[src/rtl/idli_uart_txq_m.sv]
// idli_uart_txq_m: byte-wide transmit queue between the core's 4b serial data
// path and the UART transmitter. The core pushes a byte as two nibbles (low on
// the accept cycle, high on the next). Stored bytes are replayed to the UART as
// low nibble with valid, then high nibble on the following cycle.
//
// Ports:
//   i_txq_gck      clock
//   i_txq_rst_n    asynchronous active-low reset
//   i_txq_data     nibble from core (4b)
//   i_txq_vld      core has a byte to push, sampled only with o_txq_acp
//   o_txq_acp      queue accepts a low nibble this cycle
//   o_txq_empty    no committed bytes held
//   o_txq_cnt      committed byte count, 0..DEPTH
//   o_uart_tx      nibble to UART TX (4b)
//   o_uart_tx_vld  low nibble of head byte valid
//   i_uart_tx_acp  UART accepts the low nibble; high nibble taken next cycle
module idli_uart_txq_m #(
  parameter int unsigned DEPTH = 4
) (
  input  logic                     i_txq_gck,
  input  logic                     i_txq_rst_n,
  input  logic [3:0]               i_txq_data,
  input  logic                     i_txq_vld,
  output logic                     o_txq_acp,
  output logic                     o_txq_empty,
  output logic [$clog2(DEPTH):0]   o_txq_cnt,
  output logic [3:0]               o_uart_tx,
  output logic                     o_uart_tx_vld,
  input  logic                     i_uart_tx_acp
);

  localparam int unsigned PtrW = $clog2(DEPTH);
  localparam int unsigned CntW = PtrW + 1;

  typedef enum logic {StWrLo, StWrHi} wr_state_e;
  typedef enum logic {StRdLo, StRdHi} rd_state_e;

  wr_state_e wr_state_q, wr_state_d;
  rd_state_e rd_state_q, rd_state_d;

  logic [7:0]      mem_q [DEPTH];
  logic [3:0]      stage_q, stage_d;
  logic [PtrW-1:0] wr_ptr_q, wr_ptr_d;
  logic [PtrW-1:0] rd_ptr_q, rd_ptr_d;
  logic [CntW-1:0] count_q, count_d;

  logic full;
  logic empty;
  logic lo_accept;
  logic commit;
  logic pop;

  assign full  = (count_q == CntW'(DEPTH));
  assign empty = (count_q == '0);

  // ---------------------------------------------------------------------------
  // Write FSM: state register
  // ---------------------------------------------------------------------------
  always_ff @(posedge i_txq_gck or negedge i_txq_rst_n) begin
    if (!i_txq_rst_n) begin
      wr_state_q <= StWrLo;
    end else begin
      wr_state_q <= wr_state_d;
    end
  end

  // Write FSM: next state. WR_HI always returns, so only one byte is ever in
  // flight and a commit cannot overflow the count checked at low accept.
  always_comb begin
    wr_state_d = wr_state_q;
    unique case (wr_state_q)
      StWrLo: if (lo_accept) wr_state_d = StWrHi;
      StWrHi: wr_state_d = StWrLo;
      default: wr_state_d = StWrLo;
    endcase
  end

  // Write FSM: outputs
  always_comb begin
    o_txq_acp = 1'b0;
    commit    = 1'b0;
    unique case (wr_state_q)
      StWrLo: o_txq_acp = !full;
      StWrHi: commit    = 1'b1;
      default: o_txq_acp = 1'b0;
    endcase
  end

  assign lo_accept = o_txq_acp & i_txq_vld;

  // ---------------------------------------------------------------------------
  // Read FSM: state register
  // ---------------------------------------------------------------------------
  always_ff @(posedge i_txq_gck or negedge i_txq_rst_n) begin
    if (!i_txq_rst_n) begin
      rd_state_q <= StRdLo;
    end else begin
      rd_state_q <= rd_state_d;
    end
  end

  // Read FSM: next state
  always_comb begin
    rd_state_d = rd_state_q;
    unique case (rd_state_q)
      StRdLo: if (o_uart_tx_vld && i_uart_tx_acp) rd_state_d = StRdHi;
      StRdHi: rd_state_d = StRdLo;
      default: rd_state_d = StRdLo;
    endcase
  end

  // Read FSM: outputs. The high nibble is driven without valid; the UART takes
  // it unconditionally the cycle after accepting the low nibble.
  always_comb begin
    o_uart_tx_vld = 1'b0;
    o_uart_tx     = 4'h0;
    pop           = 1'b0;
    unique case (rd_state_q)
      StRdLo: begin
        o_uart_tx_vld = !empty;
        if (!empty) o_uart_tx = mem_q[rd_ptr_q][3:0];
      end
      StRdHi: begin
        o_uart_tx = mem_q[rd_ptr_q][7:4];
        pop       = 1'b1;
      end
      default: o_uart_tx_vld = 1'b0;
    endcase
  end

  // ---------------------------------------------------------------------------
  // Datapath next state
  // ---------------------------------------------------------------------------
  always_comb begin
    stage_d  = stage_q;
    wr_ptr_d = wr_ptr_q;
    rd_ptr_d = rd_ptr_q;
    count_d  = count_q;
    if (lo_accept) stage_d = i_txq_data;
    if (commit)    wr_ptr_d = wr_ptr_q + PtrW'(1);
    if (pop)       rd_ptr_d = rd_ptr_q + PtrW'(1);
    unique case ({commit, pop})
      2'b10:   count_d = count_q + CntW'(1);
      2'b01:   count_d = count_q - CntW'(1);
      default: count_d = count_q;
    endcase
  end

  always_ff @(posedge i_txq_gck or negedge i_txq_rst_n) begin
    if (!i_txq_rst_n) begin
      stage_q  <= 4'h0;
      wr_ptr_q <= '0;
      rd_ptr_q <= '0;
      count_q  <= '0;
    end else begin
      stage_q  <= stage_d;
      wr_ptr_q <= wr_ptr_d;
      rd_ptr_q <= rd_ptr_d;
      count_q  <= count_d;
    end
  end

  // Storage is not reset; count gates every read of it.
  always_ff @(posedge i_txq_gck) begin
    if (commit) mem_q[wr_ptr_q] <= {i_txq_data, stage_q};
  end

  assign o_txq_empty = empty;
  assign o_txq_cnt   = count_q;

endmodule
[config.mk]
export PLATFORM = ihp-sg13g2
export DESIGN_NAME = idli_uart_txq_m
export DESIGN_NICKNAME = d
export VERILOG_FILES = /design/src/rtl/idli_uart_txq_m.sv
export SDC_FILE = /design/constraint.sdc
export NUM_CORES = 1
export LEC_CHECK = 0
export BUFFER_PORTS_ARGS = -buffer_cell sg13g2_buf_4
export CAP_MARGIN = 25
export CORE_MARGIN = 20
export CORE_UTILIZATION = 24
export CTS_BUF_LIST = sg13g2_buf_8
export CTS_CLUSTER_DIAMETER = 40
export DETAILED_ROUTE_END_ITERATION = 16
export PLACE_DENSITY_LB_ADDON = 0.2
export SLEW_MARGIN = 20
export SYNTH_ARGS = -nofsm -noshare
export SYNTH_HDL_FRONTEND = slang
export SYNTH_SLANG_ARGS = --single-unit
[constraint.sdc]
create_clock -name i_txq_gck -period 1.6 [get_ports i_txq_gck]
set_clock_uncertainty 0.05 [all_clocks]
set_input_delay 0.16 -clock i_txq_gck [delete_from_list [all_inputs] [get_ports i_txq_gck]]
set_output_delay 0.16 -clock i_txq_gck [all_outputs]
set_load 0.005 [all_outputs]
; ---- After elaboration in Yosys (flattened, before gate mapping)
; Memories as Yosys holds them, arrays and structs flattened.
; Cells that the tools add are included.
[classes]
add_sub_neg = 4
eq_ne = 3
n_mux = 13
bitwise = 3
n_reduce_logical = 5
[op_table]
columns = operator, n
row1 = $mux 1, 8
row2 = $pmux 4 s2, 1
row3 = $pmux 3 s2, 1
row4 = $add 2x1->2 const B, 2
row5 = $mux 4, 1
row6 = $pmux 1 s2, 2
row7 = $add 3x1->3 const B, 1
row8 = $eq 3x3->1 const B, 1
row9 = $logic_not 3->1, 1
row10 = $sub 3x1->3 const B, 1
row11 = $eq 2x1->1 const B, 1
row12 = $eq 2x2->1 const B, 1
row13 = $logic_not 1->1, 2
row14 = $not 1->1, 2
row15 = $reduce_bool 2->1, 1
row16 = $and 1x1->1, 1
row17 = $logic_and 1x1->1, 1
[totals]
ff_bits = 13
mem_bits_rw = 32
input_bits = 8
output_inout_bits = 10
word_cells = 35
n_memories = 1
[memory_table]
columns = name, words, word_bits, rd, rd_clocked_by_memory_dff, write_ports, line
row1 = mem_q, 4, 8, 1, 0, 1, 41  ; logic [7:0] mem_q [DEPTH];

; ---- Longest topological paths before layout
; Gate-level depths: netlist (run 1).
[logic_depth]
ltp_word = 6
mapped_depth = 5
ltp_nobuf = 4

; ---- Worst setup path after synthesis (run 1)
; OpenSTA, ideal clock, no wires.
[synth_timing]
kind = register to register
startpoint = register wr_state_q
endpoint = memory mem_q[0][0]
setup_ns = 0.122
arrival_ns = 0.750
setup_slack_ns = 0.678
path_stages_with_launch = 4
n_path_buf = 0
synth_period_minus_slack_ns = 0.922
cell_sequence = dfrbpq_1 inv_4 nor3_2 mux2_1
[synth_via]
elab_chain_cells = 3
[synth_rtl]
columns = element, line
row1 = start: declaration, 38  ; wr_state_e wr_state_q, wr_state_d;
row2 = start signal: assignment, 61  ; wr_state_q <= StWrLo;
row3 = start signal: assignment, 63  ; wr_state_q <= wr_state_d;
row4 = $mux 1, 82  ; unique case (wr_state_q)
row5 = $mux 1, 165  ; if (commit) mem_q[wr_ptr_q] <= {i_txq_data, stage_q};
row6 = $mux 1 (implied by the code), 165
row7 = end: declaration, 41
; Every way passes these cells.

; ---- Worst setup path after layout (run 1)
[layout_timing]
startpoint = register rd_ptr_q[0]
endpoint = output o_uart_tx[3]
[layout_via]
elab_chain_cells = 3
[layout_rtl]
columns = element, line
row1 = start: declaration, 44  ; logic [PtrW-1:0] rd_ptr_q, rd_ptr_d;
row2 = start signal: assignment, 158  ; rd_ptr_q <= rd_ptr_d;
row3 = $mem_v2 4x8 (*), n/a
row4 = $mux 4, 121  ; if (!empty) o_uart_tx = mem_q[rd_ptr_q][3:0];
row5 = $pmux 4 s2 (*), 118  ; unique case (rd_state_q)
row6 = end: declaration, 27  ; output logic [3:0] o_uart_tx,
; Every way passes the cells marked *; elsewhere a longest branch is shown, timed or not.

==> results of run 1 <==
-- final cells by class --
class                           instances  area (sq um)
Sequential cell                        45          2200
Timing Repair Buffer                   23           292
Inverter                                6          38.1
Tie cell                               32           232
Multi-Input combinational cell         74          1280
Clock buffer                            9           212
Fill cell                             935         10000
Clock inverter                          3          16.3
-- layout by cell type, fill, tap and decap left out, drive strengths merged --
cell type and count:
nand3 1, buf 32, dfrbpq 45, xor2 2
a21oi 2, mux2 36, and2 2, tiehi 32
xnor2 5, nor3 2, mux4 8, nor2b 2
nand3b 1, nand2 3, nor2 5, inv 9
a22oi 5
-- worst max-delay path, stage by stage (launching register included) --
cell	delay (ns)
sg13g2_dfrbpq_1	0.23
sg13g2_buf_2	0.23
sg13g2_mux4_1	0.28
sg13g2_a22oi_1	0.10
sg13g2_inv_1	0.05
sg13g2_buf_4	0.08
-- sequential cells by signal (all words and copies together) (netlist names) --
signal and count:
mem_q 32, stage_q 4, wr_state_q 1, rd_state_q 1, wr_ptr_q 2, o_txq_cnt 3, rd_ptr_q 2
-- power by group through the flow --
| stage | Sequential [W] | Clock [W] | Combinational, W |
|---|---|---|---|
| final | 0.00256 | 0.000699 | 0.00123 |
| after global routing | 0.00262 | 0.000764 | 0.00135 |
| after CTS | 0.00257 | 0.000720 | 0.00127 |
| after detailed placement | 0.00259 | 0 | 0.00125 |
| after global placement | 0.00259 | 0 | 0.00125 |
| after floorplan | 0.00248 | 0 | 0.000911 |
-- cell families after synthesis --
kind of cell / after synthesis / synth area share, %
compound gates: 7 / 2.01
flops: 45 / 61.2
other cells: 1 / 0.202
mux: 44 / 26.6
simple gates: 16 / 4.13
buf+inv: 11 / 3.02
xor+xnor: 7 / 2.82
-- through the flow --
step,instance area [sq um],setup slack [ns]
2_1_floorplan,3830,0.678
3_3_place_gp,4050,0.352
3_5_place_dp,4050,0.363
4_1_cts,4280,0.179
5_1_grt,4280,0.0624
6_report,4280,0.240
-- routing by layer --
| layer | vias up | GRT usage, % | part of all wire (%) | wire (microns) |
|---|---|---|---|---|
| Metal1 | 605 | - | - | - |
| Metal2 | 496 | 8.92 | 56 | 3240 |
| Metal3 | 7 | 5.01 | 44 | 2530 |
| Metal4 | 0 | 0 | 0.76 | 44 |
| Metal5 | - | 0 | 0 | 0 |
-- worst max-delay path by stage --
| stage | startpoint | to | slack, ns | depth (start not counted) |
|---|---|---|---|---|
| after floorplan | wr_state_q$_DFF_PN0_ | mem_q[0][0]$_DFFE_PP_ | 0.68 | 3 |
| final | rd_ptr_q[0]$_DFFE_PN0P_ | o_uart_tx[3] | 0.24 | 5 |
| after CTS | o_txq_cnt[0]$_DFFE_PN0P_ | o_uart_tx[2] | 0.18 | 5 |
| after global placement | wr_state_q$_DFF_PN0_ | mem_q[3][3]$_DFFE_PP_ | 0.35 | 2 |
| after detailed placement | wr_state_q$_DFF_PN0_ | mem_q[3][3]$_DFFE_PP_ | 0.36 | 2 |
| after global routing | o_txq_cnt[0]$_DFFE_PN0P_ | o_uart_tx[2] | 0.06 | 5 |
==> impl_metrics.tcl, run 1 <==
set metrics [dict create \
    floorplan.core_area_sq_um 14300 \
    finish.net_count 199 \
    cts.path.max_buffers 2 \
    h-tree-depth 3 \
    flop_pwr_share_pct 57.0 \
    postCtsHoldBufs 0 \
    hold_start "i_uart_tx_acp" \
    grt_antenna_before_repair 0 \
    measured_slew_at_the_worst_slew_check_pin_ns 0.612 \
    r2r_cells 2 \
    ys_warn_count 1 \
    clk_root_buffer_cell "sg13g2_buf_8" \
    switching_power_w 0.000966 \
    antennaDiodeCount 0 \
    synth_commonest_cells "sg13g2_dfrbpq_1 (45), sg13g2_mux2_1 (36), sg13g2_mux4_1 (8)" \
    cts_tree "done" \
    achievable-frequency_ghz 0.735 \
    routed_wl_mm 5.82 \
    grt_max_degree 9 \
    numCtsBuffers 9 \
    synth_top_area_cell "sg13g2_dfrbpq_1" \
    wl_per_cell_microns 30.3 \
    setup_violations 0 \
    area.growth.synth_to_final_pct 18.7 \
    routability_congestion_estimate 0.469 \
    clk_latency_ns 0.17 \
    detailed_placement_hpwl_mm 4.09 \
    timing.rr.end "mem_q[3][3]$_DFFE_PP_" \
    fp-row-count 31 \
    die_y_microns 163 \
    vias 1108 \
    mean_instance_size_in_the_synthesized_netlist_sq_um 27.5 \
    port-buffer-count 17 \
    clkSlewWorstSetupHoldPaths_ns 0.03 \
    drtAntennaViolNets 0 \
    drt-pass1-iter-count 4 \
    place_inst 180 \
    hold_ws_ns 0.0886 \
    fin_crit_ns 1.36 \
    rr_startpoint "wr_state_q$_DFF_PN0_" \
    fanout_violations 0 \
    layout-drive-gt1-share_pct 16.1 \
    timing.setup.critical_path_class "reg -> out" \
    grt_overflow_total 0 \
    slew-limit-headroom_pct 75.6 \
    postSynthRegisterBits 45 \
    kind_of_start_point_of_the_critical_path "register" \
    synthMostInstantiatedCell "sg13g2_dfrbpq_1" \
    post-synth-top-area-fraction_pct 61.2 \
    clkPwrFrac_pct 15.6 \
    drv_cap 0 \
    synthesis.area_sq_um 3600 \
    final.setup.tns_ns 0 \
    remaining_drc_errors 0 \
    clock_sinks 45 \
    leakagePower_nw 649 \
    drt-initial-drc-count 70 \
    power.ir.vdd_worst_uv 4790 \
    dieWidth_microns 163 \
    postCtsResizedCells 0 \
    report.final.slew_viol_count 0 \
    p_int_w 0.00353 \
    grt_pass1_vias 1246 \
    crit_arrival_ns 1.15 \
    ioPinCount 18 \
    seq_area_frac_synth_pct 61.2 \
    floorplan.initialDensity_pct 25.2 \
    comb_power_share_pct 27.4 \
    syn_inst 131 \
    fin_crit_sh_pct 85.0 \
    worst-path-max-fanout 8 \
    final_hold_viol_count 0 \
    cts_setup_buffers 0 \
    status "finished clean" \
    endpoint_kind "output port" \
    min-delay-path-class "in -> reg" \
    ys.flop_type "sg13g2_dfrbpq_1" \
    grt_pass1_wl_mm 9.12 \
    timing.reg2reg.setup_slack_ns 0.37 \
    all_layer_global_routing_usage_pct 3.36 \
    post_drt_via_cell_ratio 5.77 \
    synth.area.top_cells "sg13g2_dfrbpq_1 (61%), sg13g2_mux2_1 (18%), sg13g2_mux4_1 (8.5%)" \
    synth_cell_type_count 23 \
    min_delay_path_depth 2 \
    final_cell_count_without_fillers 192 \
    powerDensity_nw_per_um2 1050 \
    worst_ep_required_time_ns 1.39 \
    fin_util_pct 29.9 \
    well_tap_count 0 \
    power_w 0.00449 \
    whs_endpoint "rd_state_q$_DFF_PN0_" \
    fp.dieArea_sq_um 26400 \
    netSwitchingFraction_pct 21.5 \
    rsz0062_at_grt "false" \
]
(Power assumes the default switching activity.)
==> run 2, diff against run 1 <==
==> constraint.sdc (replaced) <==
create_clock -name i_txq_gck -period 1.5 [get_ports i_txq_gck]
set_clock_uncertainty 0.05 [all_clocks]
set_input_delay 0.15 -clock i_txq_gck [delete_from_list [all_inputs] [get_ports i_txq_gck]]
set_output_delay 0.15 -clock i_txq_gck [all_outputs]
set_load 0.005 [all_outputs]
==> run 2 against run 1 <==
  * Worst hold slack lost 0.013 ns
  * Clock power grew 7.0%
  * Global-route usage shrank 0.12 points
  * Largest cell class unchanged
  * Highest routed layer unchanged
==> impl_metrics.tcl, run 2 (same netlist as run 1, synthesis figures left out) <==
set metrics [dict create \
    mostFrequentLayoutCells "sg13g2_dfrbpq_1 (45), sg13g2_mux2_1 (36), sg13g2_tiehi (32)" \
    antennaDiodeCount 0 \
    rr_startpoint "wr_ptr_q[1]$_DFFE_PN0P_" \
    drv_cap 0 \
    cts_setup_buffers 0 \
    rsz0062_at_grt "false" \
    port-buffer-count 17 \
    library_cell_contributing_the_largest_single_delay_on_the_critical_path "sg13g2_mux4_1" \
    drt-pass1-iter-count 2 \
    report.final.slew_viol_count 0 \
    all_layer_global_routing_usage_pct 3.25 \
    worst_path_largest_cell_delay_ns 0.26 \
    metal3RoutedLength_mm 2.42 \
    routed_wl_mm 5.63 \
    hold_ws_ns 0.0756 \
    area.growth.synth_to_final_pct 18.9 \
    powerDensity_nw_per_um2 1120 \
    final_hold_viol_count 0 \
    finish.net_count 199 \
    grt_util_metal2_pct 8.69 \
    grt_overflow_total 0 \
    setup_violations 0 \
    leakagePower_nw 651 \
    fp.dieArea_sq_um 26400 \
    postCtsHoldBufs 0 \
    vias 1095 \
    floorplan.initialDensity_pct 25.2 \
    fin_crit_ns 1.34 \
    drtAntennaViolNets 0 \
    final.setup.tns_ns 0 \
    clk_root_buffer_cell "sg13g2_buf_8" \
    min_delay_path_depth 2 \
    wl_per_cell_microns 29.3 \
    endpoint_kind "output port" \
    measured_slew_at_the_worst_slew_check_pin_ns 0.635 \
    floorplan.core_area_sq_um 14300 \
    timing.setup.critical_path_class "reg -> out" \
    post_drt_via_cell_ratio 5.70 \
    numCtsBuffers 9 \
    path_buf_inv 3 \
    grt_antenna_before_repair 0 \
    timing.rr.end "mem_q[3][7]$_DFFE_PP_" \
    h-tree-depth 3 \
    gr-usage-metal4_pct 0 \
    hold_start "i_uart_tx_acp" \
    power_w 0.00479 \
    remaining_drc_errors 0 \
    route.metal4.wl_microns 15 \
    detailed_placement_hpwl_mm 4.01 \
    clock_sinks 45 \
    fp-row-count 31 \
    fanout_violations 0 \
    die_y_microns 163 \
    clkSlewWorstSetupHoldPaths_ns 0.03 \
    grt_max_degree 9 \
    routability_congestion_estimate 0.468 \
    timing.reg2reg.setup_slack_ns 0.29 \
    well_tap_count 0 \
    status "finished clean" \
    whs_endpoint "rd_state_q$_DFF_PN0_" \
    largest_register "mem_q" \
    gr-usage-metal3_pct 4.77 \
    mostFrequentLayoutCell "sg13g2_dfrbpq_1" \
    drt-metal2-wl_mm 3.20 \
    postCtsResizedCells 0 \
    clk_latency_ns 0.17 \
    fin_crit_sh_pct 89.5 \
    ioPinCount 18 \
    dieWidth_microns 163 \
    top_usage_layer "Metal2" \
    largest_register_ff_count 32 \
    grt_pass1_vias 1257 \
    timing.critical_path.mode_cell "sg13g2_buf_4" \
    power.ir.vdd_worst_uv 4280 \
    crit_arrival_ns 1.14 \
    min-delay-path-class "in -> reg" \
    timing.critical_path.cells "buf_4, mux4_1, a22oi_1, inv_1, buf_4" \
    cts.path.max_buffers 2 \
    slew-limit-headroom_pct 74.7 \
    achievable-frequency_ghz 0.745 \
    r2r_cells 2 \
    drt-initial-drc-count 33 \
    layout-drive-gt1-share_pct 16.7 \
    kind_of_start_point_of_the_critical_path "register" \
    cts_tree "done" \
    path_delay_family "buffers and inverters" \
    worst-path-max-fanout 8 \
    worst_ep_required_time_ns 1.30 \
    grt_pass1_wl_mm 8.82 \
]
[run 2: cell count changes in the layout (fill, tap and decap cells not counted)]
cell	delta
sg13g2_buf_4	+1
sg13g2_buf_1	-1
[run 2: report_power, final]
group	total (W)	internal [W]	switching (W)
Combinational	0.00131	0.000871	0.000438
Sequential	0.00273	0.00245	0.000282
Clock	0.000748	0.000446	0.000301
Total	0.00479	0.00377	0.00102
[run 2: layout make-up]
class | instances | area (sq um)
fill | 927 | 10000
sequential | 45 | 2200
multi-input combinational | 74 | 1280
timing repair buffer | 23 | 299
tie | 32 | 232
clock buffer | 9 | 212
inverter | 6 | 38.1
clock inverter | 3 | 16.3
[run 2: stage by stage]
| stage | worst slack, ns | utilization (%) | instances | instance area, sq um |
|---|---|---|---|---|
| floorplan | 0.578 | - | 162 | 3830 |
| global placement | 0.281 | 28.4 | 180 | 4060 |
| detailed placement | 0.268 | 28.4 | 180 | 4060 |
| CTS | 0.108 | 30.0 | 192 | 4280 |
| global route | 0.0126 | 30.0 | 192 | 4280 |
| finish | 0.157 | 30.0 | 192 | 4280 |
[run 2: worst max-delay path by stage]
stage	cells after the start	startpoint	slack, ns	end
6_report	5	rd_ptr_q[0]$_DFFE_PN0P_	0.16	o_uart_tx[3]
4_1_cts	5	rd_ptr_q[0]$_DFFE_PN0P_	0.11	o_uart_tx[3]
3_5_place_dp	2	wr_ptr_q[1]$_DFFE_PN0P_	0.27	mem_q[3][0]$_DFFE_PP_
2_1_floorplan	3	wr_state_q$_DFF_PN0_	0.58	mem_q[0][0]$_DFFE_PP_
3_3_place_gp	2	wr_ptr_q[1]$_DFFE_PN0P_	0.28	mem_q[3][7]$_DFFE_PP_
5_1_grt	5	o_txq_cnt[0]$_DFFE_PN0P_	0.01	o_uart_tx[3]
[run 2: layer usage]
metal | vias up | part of all wire (%)
Metal1 | 607 | -
Metal3 | 2 | 43
Metal5 | - | 0
Metal4 | 0 | 0.27
Metal2 | 486 | 57
==> run 3, diff against run 2 <==
--- a/config.mk
+++ b/config.mk
@@ -7,12 +7,13 @@
 export LEC_CHECK = 0
 export BUFFER_PORTS_ARGS = -buffer_cell sg13g2_buf_4
 export CAP_MARGIN = 25
-export CORE_MARGIN = 20
+export CORE_MARGIN = 17
 export CORE_UTILIZATION = 24
 export CTS_BUF_LIST = sg13g2_buf_8
 export CTS_CLUSTER_DIAMETER = 40
 export DETAILED_ROUTE_END_ITERATION = 16
 export PLACE_DENSITY_LB_ADDON = 0.2
+export REMOVE_ABC_BUFFERS = 1
 export SLEW_MARGIN = 20
 export SYNTH_ARGS = -nofsm -noshare
 export SYNTH_HDL_FRONTEND = slang
==> run 3 against run 2 <==
  * Worst setup slack lost 0.015 ns
  * Combinational power about the same
  * Flip-flop and latch count unchanged
  * Routed wire length rose by 2.3%
  * Non-clock buffer count increased by 3
  * Via count is 0.27% higher
  * Sequential share of layout area down 0.22 points
  * Fmax fell by 1.1%
==> impl_metrics.tcl, run 3 (same netlist as run 1, synthesis figures left out) <==
set metrics [dict create \
    layout-drive-gt1-share_pct 16.9 \
    routability_congestion_estimate 0.456 \
    antennaDiodeCount 0 \
    clock_sinks 45 \
    netSwitchingFraction_pct 21.3 \
    status "finished clean" \
    power.ir.vdd_worst_uv 6670 \
    cts_tree "done" \
    measured_slew_at_the_worst_slew_check_pin_ns 0.345 \
    setup_violations 0 \
    comb_power_share_pct 26.6 \
    drt-initial-drc-count 43 \
    cts_setup_buffers 0 \
    finish.net_count 202 \
    post_drt_via_cell_ratio 5.63 \
    postCtsResizedCells 0 \
    achievable-frequency_ghz 0.737 \
    drt-metal2-wl_mm 3.23 \
    largest_register_ff_count 32 \
    grt_antenna_before_repair 0 \
    timing.setup.critical_path_class "reg -> out" \
    worst-path-max-fanout 6 \
    slew-limit-headroom_pct 86.3 \
    drv_cap 0 \
    final_area_sq_um 4300 \
    well_tap_count 0 \
    floorplan.initialDensity_pct 25.2 \
    detailed_placement_hpwl_mm 4.08 \
    final_hold_viol_count 0 \
    path_buf_inv 3 \
    mostFrequentLayoutCells "sg13g2_dfrbpq_1 (45), sg13g2_mux2_1 (36), sg13g2_tiehi (32)" \
    library_cell_contributing_the_largest_single_delay_on_the_critical_path "sg13g2_dfrbpq_1" \
    grt_pass1_wl_mm 9.19 \
    floorplan.core_area_sq_um 14300 \
    ioPinCount 18 \
    route.metal4.wl_microns 0 \
    metal3RoutedLength_mm 2.53 \
    grt_max_degree 9 \
    clkPwrFrac_pct 15.6 \
    worst_path_largest_cell_delay_ns 0.30 \
    path_delay_family "buffers and inverters" \
    min-delay-path-class "in -> reg" \
    port-buffer-count 17 \
    remaining_drc_errors 0 \
    vias 1098 \
    area.growth.synth_to_final_pct 19.4 \
    clk_latency_ns 0.17 \
    p_int_w 0.00377 \
    dieWidth_microns 157 \
    placedInstanceArea_sq_um 4070 \
    postCtsHoldBufs 0 \
    grt_pass1_vias 1269 \
    report.final.slew_viol_count 0 \
    drtAntennaViolNets 0 \
    clkSlewWorstSetupHoldPaths_ns 0.03 \
    worst_ep_required_time_ns 1.30 \
    topRoutingLayerUsed "Metal3" \
    kind_of_start_point_of_the_critical_path "register" \
    powerDensity_nw_per_um2 1110 \
    clk_root_buffer_cell "sg13g2_buf_8" \
    crit_path_start "rd_ptr_q[0]$_DFFE_PN0P_" \
    all_layer_global_routing_usage_pct 3.56 \
    grt_overflow_total 0 \
    timing.critical_path.cells "buf_2, mux4_1, a22oi_1, inv_1, buf_4" \
    rr_startpoint "wr_state_q$_DFF_PN0_" \
    drt-pass1-iter-count 4 \
    endpoint_kind "output port" \
    fp.dieArea_sq_um 24500 \
    crit_arrival_ns 1.16 \
    flop_pwr_share_pct 57.7 \
    cts.path.max_buffers 2 \
    final.setup.tns_ns 0 \
    fanout_violations 0 \
    fin_crit_sh_pct 90.5 \
    rsz0062_at_grt "false" \
    num-fill-cells 938 \
    fp-row-count 31 \
    wl_per_cell_microns 29.5 \
    h-tree-depth 3 \
    largest_register "mem_q" \
    hold_start "i_uart_tx_acp" \
    routed_wl_mm 5.76 \
    leakagePower_nw 647 \
    die_y_microns 157 \
    switching_power_w 0.00102 \
    fin_crit_ns 1.36 \
    mostFrequentLayoutCell "sg13g2_dfrbpq_1" \
    numCtsBuffers 9 \
]
-- run 3: changes by cell type in the layout (fill, tap and decap cells not counted), sizes merged --
cell / change
buf: +3
-- run 3: final timing paths --
path	to	cells after the start	slack (ns)
min reg2reg	o_txq_cnt[2]$_DFFE_PN0P_	1	0.26
max reg2reg	mem_q[1][1]$_DFFE_PP_	3	0.44
max in group asynchronous	rd_ptr_q[1]$_DFFE_PN0P_	2	0.90
min in group asynchronous	o_txq_cnt[2]$_DFFE_PN0P_	1	0.13
min	rd_state_q$_DFF_PN0_	2	0.08
max	o_uart_tx[0]	5	0.14
-- run 3: cell type report --
type / instances / area [sq um] / share of cell area, %
repair buffers: 26 / 318 / 7.38
clock buffers: 9 / 212 / 4.93
inverters: 6 / 38.1 / 0.886
clock inverters: 3 / 16.3 / 0.380
flip-flops and latches: 45 / 2200 / 51.2
multi-input cells: 74 / 1280 / 29.8
tie cells: 32 / 232 / 5.40
-- run 3: power by group through the flow --
| stage | Sequential (W) | Combinational (W) | Clock (W) |
|---|---|---|---|
| floorplan | 0.00271 | 0.000857 | 0 |
| global placement | 0.00280 | 0.00129 | 0 |
| detailed placement | 0.00279 | 0.00129 | 0 |
| CTS | 0.00278 | 0.00130 | 0.000767 |
| global route | 0.00284 | 0.00141 | 0.000812 |
| finish | 0.00277 | 0.00128 | 0.000749 |
-- run 3: per-layer routing --
metal   global-route usage [%]  up-vias
Metal1                       -      609
Metal2                    9.05      489
Metal4                       0        0
Metal3                    5.56        0
Metal5                       0        -
-- run 3: metrics by stage --
step           cells  hold slack (ns)  worst slack [ns]  util (%)  power, W
2_1_floorplan    157            0.187             0.474         -   0.00357
3_3_place_gp     183            0.255             0.316      28.5   0.00409
3_5_place_dp     183            0.255             0.292      28.5   0.00409
4_1_cts          195           0.0710             0.111      30.1   0.00485
5_1_grt          195           0.0654            0.0405      30.1   0.00506
6_report         195           0.0789             0.143      30.1   0.00479
-- run 3: worst register-to-register path, stage delays in order (launching register included) --
cell,delay [ns]
sg13g2_dfrbpq_1,0.28
sg13g2_nand2_1,0.13
sg13g2_nor2_2,0.26
sg13g2_mux2_1,0.23
